**src/rtl/joypad.sv**
```systemverilog
// joypad: scans two NES-style controllers and presents their buttons as
// parallel bytes. Build option: JOYPAD_DEBOUNCE_EN.
// Ports: clk, reset (sync, active-high); pad0/pad1 serial data (active-low);
//   padlatch/padclk drive the pads; input0/input1 button bytes (1 = pressed,
//   bit 7 = A .. bit 0 = Right); scandone pulses once per completed scan.
module joypad #(
  parameter int DIV  = 4,
  parameter int POLL = 357954
) (
  input  logic       clk,
  input  logic       reset,
  input  logic       pad0,
  input  logic       pad1,
  output logic       padlatch,
  output logic       padclk,
  output logic [7:0] input0,
  output logic [7:0] input1,
  output logic       scandone
);

  localparam int PW = $clog2(2 * DIV);
  localparam logic [PW-1:0] PH_HALF  = PW'(DIV - 1);
  localparam logic [PW-1:0] PH_LATCH = PW'(2 * DIV - 1);
  localparam logic [23:0]   POLL_TC  = 24'(POLL - 1);

  typedef enum logic [2:0] {
    S_IDLE,
    S_LATCH,
    S_LOW,
    S_HIGH,
    S_DONE
  } state_e;

  state_e        state_q, state_d;
  logic [23:0]   poll_q, poll_d;
  logic [PW-1:0] ph_q, ph_d;
  logic [2:0]    bit_q, bit_d;
  logic [1:0]    sync0_q, sync0_d;
  logic [1:0]    sync1_q, sync1_d;
  logic [6:0]    raw0_q, raw0_d;
  logic [6:0]    raw1_q, raw1_d;
  logic [7:0]    in0_q, in0_d;
  logic [7:0]    in1_q, in1_d;
`ifdef JOYPAD_DEBOUNCE_EN
  logic [7:0]    prev0_q, prev0_d;
  logic [7:0]    prev1_q, prev1_d;
`endif

  logic       tc;
  logic       samp;
  logic       fin;
  logic [7:0] byte0;
  logic [7:0] byte1;

  assign tc = (poll_q == POLL_TC);

  // state register
  always_ff @(posedge clk) begin
    if (reset) begin
      state_q <= S_IDLE;
      poll_q  <= '0;
      ph_q    <= '0;
      bit_q   <= '0;
      sync0_q <= '1;
      sync1_q <= '1;
      raw0_q  <= '0;
      raw1_q  <= '0;
      in0_q   <= '0;
      in1_q   <= '0;
`ifdef JOYPAD_DEBOUNCE_EN
      prev0_q <= '0;
      prev1_q <= '0;
`endif
    end else begin
      state_q <= state_d;
      poll_q  <= poll_d;
      ph_q    <= ph_d;
      bit_q   <= bit_d;
      sync0_q <= sync0_d;
      sync1_q <= sync1_d;
      raw0_q  <= raw0_d;
      raw1_q  <= raw1_d;
      in0_q   <= in0_d;
      in1_q   <= in1_d;
`ifdef JOYPAD_DEBOUNCE_EN
      prev0_q <= prev0_d;
      prev1_q <= prev1_d;
`endif
    end
  end

  // next state and counters
  always_comb begin
    state_d = state_q;
    ph_d    = ph_q;
    bit_d   = bit_q;
    poll_d  = tc ? '0 : poll_q + 24'd1;
    unique case (state_q)
      S_IDLE: begin
        if (tc) begin
          state_d = S_LATCH;
          ph_d    = '0;
        end
      end
      S_LATCH: begin
        if (ph_q == PH_LATCH) begin
          state_d = S_LOW;
          ph_d    = '0;
          bit_d   = '0;
        end else begin
          ph_d = ph_q + PW'(1);
        end
      end
      S_LOW: begin
        if (ph_q == PH_HALF) begin
          ph_d    = '0;
          state_d = (bit_q == 3'd7) ? S_DONE : S_HIGH;
        end else begin
          ph_d = ph_q + PW'(1);
        end
      end
      S_HIGH: begin
        if (ph_q == PH_HALF) begin
          ph_d    = '0;
          bit_d   = bit_q + 3'd1;
          state_d = S_LOW;
        end else begin
          ph_d = ph_q + PW'(1);
        end
      end
      S_DONE: state_d = S_IDLE;
      default: state_d = S_IDLE;
    endcase
  end

  // sampling and result capture; the eighth bit goes straight into the
  // output so the full byte appears in the DONE cycle
  always_comb begin
    sync0_d = {sync0_q[0], pad0};
    sync1_d = {sync1_q[0], pad1};
    samp    = (state_q == S_LOW) && (ph_q == PH_HALF);
    fin     = samp && (bit_q == 3'd7);
    byte0   = {raw0_q, ~sync0_q[1]};
    byte1   = {raw1_q, ~sync1_q[1]};
    raw0_d  = (samp && !fin) ? byte0[6:0] : raw0_q;
    raw1_d  = (samp && !fin) ? byte1[6:0] : raw1_q;
`ifdef JOYPAD_DEBOUNCE_EN
    prev0_d = fin ? byte0 : prev0_q;
    prev1_d = fin ? byte1 : prev1_q;
    in0_d   = (fin && byte0 == prev0_q) ? byte0 : in0_q;
    in1_d   = (fin && byte1 == prev1_q) ? byte1 : in1_q;
`else
    in0_d   = fin ? byte0 : in0_q;
    in1_d   = fin ? byte1 : in1_q;
`endif
  end

  // outputs
  always_comb begin
    padlatch = (state_q == S_LATCH);
    padclk   = (state_q == S_HIGH);
    scandone = (state_q == S_DONE);
    input0   = in0_q;
    input1   = in1_q;
  end

endmodule

```
**config.mk**
```make
export PLATFORM = ihp-sg13g2
export DESIGN_NAME = joypad
export DESIGN_NICKNAME = d
export VERILOG_FILES = /design/src/rtl/joypad.sv
export SDC_FILE = /design/constraint.sdc
export NUM_CORES = 1
export LEC_CHECK = 0
export ABC_AREA = 1
export ABC_CLOCK_PERIOD_IN_PS = 3100
export BUFFER_PORTS_ARGS = -buffer_cell sg13g2_buf_4
export CAP_MARGIN = 10
export CORE_ASPECT_RATIO = 0.8
export CORE_MARGIN = 30
export CORE_UTILIZATION = 52
export DETAILED_ROUTE_END_ITERATION = 6
export PLACE_DENSITY = 0.73
export REMOVE_ABC_BUFFERS = 1
export SYNTH_ARGS = -nofsm -noshare
export SYNTH_HDL_FRONTEND = slang
export SYNTH_SLANG_ARGS = --single-unit
```
**constraint.sdc**
```tcl
create_clock -name clk -period 3.1 [get_ports clk]
set_input_delay 0.62 -clock clk [delete_from_list [all_inputs] [get_ports clk]]
set_output_delay 0.62 -clock clk [all_outputs]
set_load 0.05 [all_outputs]
```
**ihp-sg13g2_excerpts/config.mk**
```make
# Some lines of ihp-sg13g2/config.mk
# The design's config.mk overrides what is set with ?=.
export DONT_USE_CELLS += \
sg13g2_lgcp_1 \
sg13g2_sighold \
sg13g2_slgcp_1 \
sg13g2_dfrbp_2
export CORE_MARGIN ?= 17.5
export PLACE_DENSITY ?= 0.65
export MIN_ROUTING_LAYER    ?= Metal2
export MAX_ROUTING_LAYER    ?= Metal5
```
**ihp-sg13g2_excerpts/tech.lef**
```lef
# Some lines of ihp-sg13g2/lef/sg13g2_tech.lef
LAYER Metal1
  TYPE ROUTING ;
  DIRECTION HORIZONTAL ;
  PITCH 0.42 ;
  WIDTH 0.16 ;
END Metal1
LAYER Metal2
  TYPE ROUTING ;
  DIRECTION VERTICAL ;
  PITCH 0.48 ;
  WIDTH 0.20 ;
END Metal2
LAYER Metal3
  TYPE ROUTING ;
  DIRECTION HORIZONTAL ;
  PITCH 0.42 ;
  WIDTH 0.20 ;
END Metal3
LAYER Metal4
  TYPE ROUTING ;
  DIRECTION VERTICAL ;
  PITCH 0.48 ;
  WIDTH 0.20 ;
END Metal4
LAYER Metal5
  TYPE ROUTING ;
  DIRECTION HORIZONTAL ;
  PITCH 0.42 ;
  WIDTH 0.20 ;
END Metal5
# Some lines of ihp-sg13g2/lef/sg13g2_stdcell.lef
SITE CoreSite
  CLASS CORE ;
  SIZE 0.48 BY 3.78 ;
END CoreSite
```
**ihp-sg13g2_excerpts/setRC.tcl**
```tcl
# Some lines of ihp-sg13g2/setRC.tcl
# Resistance in kohm and capacitance in pF, per um of wire. Final timing uses extracted values instead.
set_layer_rc -layer Metal2 -resistance 2.53519E-03 -capacitance 1.69121E-04
set_layer_rc -layer Metal3 -resistance 1.54329E-03 -capacitance 1.82832E-04
set_layer_rc -layer Metal4 -resistance 6.31424E-04 -capacitance 1.66454E-04
set_layer_rc -layer Metal5 -resistance 6.84051E-04 -capacitance 8.57431E-05
set_wire_rc -signal -resistance 2.07259E-03 -capacitance 1.73072E-04
set_wire_rc -clock -resistance 2.48603E-03 -capacitance 1.44812E-04
```
**ihp-sg13g2_excerpts/cells.lib**
```liberty
/* Excerpt of the cell library that the flow read, with its values unchanged. It holds, for a
   selection of cell families, the type with the most total area after synthesis. It also covers
   part of the worst setup path after layout. Delay tables are given for some arcs of that path, cut
   to the rows and columns near its slews and loads. Other cells, attributes and tables are omitted.
   */
/* ihp-sg13g2/lib/sg13g2_stdcell_typ_1p20V_25C.lib */
library (sg13g2_stdcell_typ_1p20V_25C) {
  delay_model : table_lookup;
  capacitive_load_unit (1,pf);
  leakage_power_unit : "1pW";
  time_unit : "1ns";
  voltage_unit : "1V";
  nom_temperature : 25;
  nom_voltage : 1.2;
  operating_conditions (sg13g2_stdcell_typ_1p20V_25C) {
    process : 1;
    temperature : 25;
    voltage : 1.2;
  }
  lu_table_template (TIMING_DELAY_7x7ds1) {
    variable_1 : input_net_transition;
    variable_2 : total_output_net_capacitance;
  }
  cell (sg13g2_a21oi_1) {
    area : 9.072;
    cell_leakage_power : 114.477;
    pin (Y) {
      direction : "output";
      function : "!((A1*A2)+B1)";
      timing () {
        related_pin : "A2";
        timing_sense : negative_unate;
        timing_type : combinational;
        cell_rise (TIMING_DELAY_7x7ds1) {
          index_1 ("0.0186, 0.0966, 0.174");
          index_2 ("0.001, 0.0234");
          values ( \
            "0.0549455, 0.186451", \
            "0.0831245, 0.219637", \
            "0.100136, 0.247476" \
          );
        }
      }
    }
    pin (A1) {
      direction : "input";
      capacitance : 0.00301392;
    }
    pin (A2) {
      direction : "input";
      capacitance : 0.00304949;
    }
    pin (B1) {
      direction : "input";
      capacitance : 0.00287829;
    }
  }
  cell (sg13g2_dfrbpq_1) {
    area : 48.9888;
    cell_leakage_power : 510.516;
    pin (Q) {
      direction : "output";
      function : "IQ";
      timing () {
        related_pin : "CLK";
        timing_sense : non_unate;
        timing_type : rising_edge;
        cell_rise (TIMING_DELAY_7x7ds1) {
          index_1 ("0.0186, 0.0966, 0.174");
          index_2 ("0.001, 0.0234, 0.039");
          values ( \
            "0.156312, 0.221556, 0.264872", \
            "0.193883, 0.259702, 0.303134", \
            "0.219552, 0.28525, 0.328671" \
          );
        }
      }
    }
    pin (CLK) {
      direction : "input";
      capacitance : 0.00276968;
    }
    pin (D) {
      direction : "input";
      capacitance : 0.00141962;
    }
    pin (RESET_B) {
      direction : "input";
      capacitance : 0.00508666;
    }
    ff (IQ,IQN) {
      clear : "RESET_B'";
      clocked_on : "CLK";
      next_state : "D";
    }
  }
  cell (sg13g2_inv_1) {
    area : 5.4432;
    cell_leakage_power : 63.0032;
    pin (Y) {
      direction : "output";
      function : "!(A)";
    }
    pin (A) {
      direction : "input";
      capacitance : 0.00286745;
    }
  }
  cell (sg13g2_nand2_2) {
    area : 10.8864;
    pin (Y) {
      direction : "output";
      function : "!(A*B)";
      timing () {
        related_pin : "A";
        timing_sense : negative_unate;
        timing_type : combinational;
        cell_fall (TIMING_DELAY_7x7ds1) {
          index_1 ("0.0186, 0.0966");
          index_2 ("0.001, 0.0468");
          values ( \
            "0.027759, 0.128487", \
            "0.0486642, 0.169885" \
          );
        }
      }
    }
    pin (A) {
      direction : "input";
      capacitance : 0.00559162;
    }
    pin (B) {
      direction : "input";
      capacitance : 0.00571313;
    }
  }
  cell (sg13g2_nand3_1) {
    area : 9.072;
    pin (Y) {
      direction : "output";
      function : "!(A*B*C)";
      timing () {
        related_pin : "A";
        timing_sense : negative_unate;
        timing_type : combinational;
        cell_fall (TIMING_DELAY_7x7ds1) {
          index_1 ("0.0966, 0.174, 0.3294, 0.6408");
          index_2 ("0.001, 0.0234");
          values ( \
            "0.0694206, 0.217081", \
            "0.0856332, 0.252329", \
            "0.108146, 0.311207", \
            "0.140848, 0.401689" \
          );
        }
      }
    }
    pin (A) {
      direction : "input";
      capacitance : 0.00287977;
    }
    pin (B) {
      direction : "input";
      capacitance : 0.00300949;
    }
    pin (C) {
      direction : "input";
      capacitance : 0.00297917;
    }
  }
  cell (sg13g2_nand4_1) {
    area : 10.8864;
    pin (Y) {
      direction : "output";
      function : "!(A*B*C*D)";
      timing () {
        related_pin : "A";
        timing_sense : negative_unate;
        timing_type : combinational;
        cell_fall (TIMING_DELAY_7x7ds1) {
          index_1 ("0.0966, 0.174");
          index_2 ("0.001, 0.0234, 0.039");
          values ( \
            "0.0832838, 0.269501, 0.392465", \
            "0.101703, 0.302745, 0.426483" \
          );
        }
      }
    }
    pin (A) {
      direction : "input";
      capacitance : 0.00287103;
    }
    pin (B) {
      direction : "input";
      capacitance : 0.00301034;
    }
    pin (C) {
      direction : "input";
      capacitance : 0.00302907;
    }
    pin (D) {
      direction : "input";
      capacitance : 0.00299934;
    }
  }
  cell (sg13g2_nor3_2) {
    area : 16.3296;
    pin (Y) {
      direction : "output";
      function : "!(A+B+C)";
      timing () {
        related_pin : "C";
        timing_sense : negative_unate;
        timing_type : combinational;
        cell_rise (TIMING_DELAY_7x7ds1) {
          index_1 ("0.0186, 0.0966, 0.174, 0.3294, 0.6408");
          index_2 ("0.001, 0.0468");
          values ( \
            "0.0462979, 0.253526", \
            "0.0695274, 0.282839", \
            "0.0837911, 0.313448", \
            "0.103388, 0.372808", \
            "0.131708, 0.469908" \
          );
        }
      }
    }
    pin (A) {
      direction : "input";
      capacitance : 0.00575969;
    }
    pin (B) {
      direction : "input";
      capacitance : 0.0057518;
    }
    pin (C) {
      direction : "input";
      capacitance : 0.00557185;
    }
  }
  cell (sg13g2_o21ai_1) {
    area : 9.072;
    cell_leakage_power : 126.64;
    pin (Y) {
      direction : "output";
      function : "!((A1+A2)*B1)";
    }
    pin (A1) {
      direction : "input";
      capacitance : 0.00337155;
    }
    pin (A2) {
      direction : "input";
      capacitance : 0.0033406;
    }
    pin (B1) {
      direction : "input";
      capacitance : 0.00320963;
    }
  }
}
```
# Use of the excerpt's cells after synthesis
# synth_cell_usage
lib_cell	n	total_area_um2
dfrbpq_1	67	3282.2
a21oi_1	45	408.2
inv_1	63	342.9
o21ai_1	35	317.5
nor3_2	4	65.3
nand3_1	7	63.5
nand4_1	5	54.4
nand2_2	1	10.9
types not in the excerpt (10)	116	927.2
all cells	343	5472.2

# Cell delays on the worst setup path of the routed design
# With extracted wires. A load is pins plus wire; the timer also models wire resistance, so a delay can differ from the table's value at that load.
# layout_path_start
kind	reg2reg
launch_clock_arrival_ns	0.3288
# layout_arcs
lib_cell	pins	edge_in_out	wire_delay_in_ns	in_slew_ns	fanout	load_cap_pF	arc_delay_ns
dfrbpq_1	CLK->Q	rise->rise	0.0000	0.0326	4	0.0210	0.2212
nand2_2	A->Y	rise->fall	0.0002	0.0923	3	0.0137	0.0807
nor3_2	C->Y	fall->rise	0.0001	0.0619	4	0.0183	0.1388
nand4_1	A->Y	rise->fall	0.0002	0.1482	3	0.0148	0.2162
nor3_2	C->Y	fall->rise	0.0002	0.2017	5	0.0199	0.1847
nand4_1	A->Y	rise->fall	0.0003	0.1738	2	0.0104	0.1862
nor3_2	C->Y	fall->rise	0.0001	0.1619	4	0.0154	0.1530
nand3_1	A->Y	rise->fall	0.0001	0.1433	4	0.0212	0.2224
nor3_2	C->Y	fall->rise	0.0003	0.2066	7	0.0333	0.2556
nand3_1	A->Y	rise->fall	0.0004	0.2538	1	0.0068	0.1455
a21oi_1	A2->Y	fall->rise	0.0001	0.1131	1	0.0024	0.0956
# layout_path_end
arrival_ns	2.2306
required_time_ns	3.3047
slack_ns	1.0740

==> flow_summary.yaml <==
run_status:
  status: "complete, but fails checks"
  violations: "max-fanout violations"
synth:
  synthTopCellsByCount: "dfrbpq_1 (67), inv_1 (63), a21oi_1 (45)"
  ys_ff_latch: 67
  synth_top_area_cell: "dfrbpq_1"
  ys_seq_area_frac: 0.600
  yosysTopAreaCellShare: 0.600
  synth.area.top_cells: "dfrbpq_1 (60%), a21oi_1 (7.5%), inv_1 (6.3%), o21ai_1 (5.8%), nor2_1 (4.9%)"
  ys.flop_type: "dfrbpq_1"
  synth_area_per_cell_um2: 16.0
  synth_warnings: 1
  ys_types: 18
  synth-simple-area-share: 0.186
  synthMostInstantiatedCell: "dfrbpq_1"
  synth_comb_area_leader: "simple AND/OR/NAND/NOR gates"
  synthMuxAreaShare: 0
  syn_inst: 343
  syn-cell-area_mm2: 0.00547
  synth_compound_area_frac: 0.133
  synth-xor-area-share: 0
clock_network:
  cts_buffers: 17
  cts.sinks: 67
  insertion_delay_ps: 330
  cts_tree: "built"
  post-cts-setup-buffer-count: 0
  ctsHoldBuffers: 0
  ctsResizeCount: 0
  cts_max_path_buffers: 2
  cts_max_level: 4
  cts.clk_slew.worst_paths_ps: 30
  root_buffer: "buf_4"
setup_path:
  critPathArrivalTime_ps: 2230
  crit_path_start: "poll_q[0]"
  crit_required_ps: 3300
  crit_path_start_kind: "flip-flop"
  critPathMaxFanout: 7
  r2r_start: "poll_q[0]"
  worst_setup_path_end_kind: "flip-flop"
  critPathKind: "flip-flop to flip-flop"
power_and_ir_drop:
  vdd_drop_max_uv: 2820
  p_int_uw: 1640
  p_sw_uw: 349
  power_frac_seq: 0.609
  leakagePower_uw: 0.261
  pwr-share-comb: 0.064
  powerDensity_mw_per_mm2: 294
  p_clk_frac: 0.327
  swShare: 0.175
hold_path:
  hp-class: "flip-flop to flip-flop"
  hold_path.startpoint: "sync0_q[1]"
cells_and_area:
  drive_above_1_share: 0.0948
  area_delta_synth_final_pct: 23.4
  layout.nets: 457
  n_antenna_cell: 0
  final_area_mm2: 0.00676
timing:
  setup_viol: 0
  rsz0062_at_grt: "no"
  hold_violations: 0
  max_freq_ghz: 0.494
  drv_fanout: 1
  skew_ps: 3.26
  slew_headroom: 0.869
  finalMaxSlewViolations: 0
  timing.final.crit_share: 0.654
  tns_ps: 0
  finalCriticalPeriod_ps: 2030
  worst_pin_slew_ps: 330
global_route:
  antenna_found_initial: 0
  grt_pass1_wl_um: 13800
  grt_pass1_vias: 2374
  grt_max_degree: 17
  grt_use_total: 0.0442
  overflow: 0
floorplan:
  num_rows: 24
  ios: 23
  core_mm2: 0.0104
  dieArea_mm2: 0.0265
  die_x_um: 175
  initial_core_util: 0.528
  tap_cells: 0
  die_h_um: 152
routing:
  wl_metal2_um: 4610
  drc: 0
  metal3WireLength_um: 3530
  first_iter_violations: 126
  vias_per_cell: 5.15
  postRouteAntennaNets: 0
  dr_wl_metal4_um: 147
  vias: 2389
  routed_wl_um: 8290
  drtPass1Iterations: 4
  wl_per_cell_um: 17.9
placement:
  port_buffers: 22
  gp_routability_congestion: 0.485
  dp_hpwl_um: 6400
  post_dp_cell_area_mm2: 0.00629
flow_run:
  cap_violations: 0
final timing paths:
kind	to	slack, ps	cells after the start
max reg2reg	poll_q[22]	1070	10
min reg2reg	raw0_q[0]	270	1
max	poll_q[22]	1070	10
min	raw0_q[0]	270	1
cell families after synthesis:
kind of cell / after synthesis
other: 1
buffers and inverters: 76
and+or+nand+nor: 119
AOI/OAI and AO/OA: 80
DFF: 67
layer usage:
layer	track usage	up-vias	share of wire
Metal1	-	1332	-
Metal2	0.113	1014	0.56
Metal3	0.0682	43	0.43
Metal4	0.000495	0	0.018
Metal5	0	-	0
worst max-delay path: stages (launching register included):
cell	delay, ps
dfrbpq_1	220
nand2_2	80
nor3_2	140
nand4_1	220
nor3_2	180
nand4_1	190
nor3_2	150
nand3_1	220
nor3_2	260
nand3_1	150
a21oi_1	100
area by class of cell:
class | count | area (um2)
inverter | 63 | 343
clock inverter | 13 | 70.8
timing repair buffer | 38 | 435
multi-input combinational | 199 | 1750
tie | 67 | 486
sequential | 67 | 3280
fill | 510 | 3610
clock buffer | 17 | 392
per-stage QoR:
stage / instances / setup slack (ps) / power (uW) / utilization / hold slack (ps)
finish: 464 / 1070 / 1990 / 0.652 / 266
global route: 464 / 913 / 2040 / 0.652 / 282
CTS: 464 / 1130 / 2000 / 0.652 / 272
detailed placement: 434 / 1130 / 1350 / 0.607 / 255
global placement: 434 / 1310 / 1340 / 0.607 / 256
floorplan: 396 / 1470 / 1310 / - / 249
cells in the final DEF, fill, tap and decap left out:
cell type  netlist  layout
nor2_1          37      37
buf_1           13      16
buf_8            0      16
nor2b_1          4       4
nand2_1         23      23
nor3_2           4       4
buf_4            0      23
and2_1           1       1
a21oi_1         45      45
nor3_1          26      26
nor4_1           3       3
inv_1           63      76
o21ai_1         35      35
and3_1           1       1
nand4_1          5       5
nand3_1          7       7
nand2b_1         7       7
dfrbpq_1        67      67
tiehi            1      67
nand2_2          1       1
state kept, by name, summed over array words and instances (netlist names):
name and flops:
poll_q 24, raw1_q 7, sync1_q 2, raw0_q 7, input0 8, ph_q 3
bit_q 3, sync0_q 2, state_q 3, input1 8
power groups by stage:
stage | Clock (uW) | Combinational (uW) | Sequential (uW)
floorplan | 0 | 94.3 | 1220
global placement | 0 | 121 | 1220
detailed placement | 0 | 125 | 1220
CTS | 661 | 125 | 1210
global route | 691 | 143 | 1210
finish | 650 | 127 | 1210
Note: power is estimated with default switching activity, not from simulation.
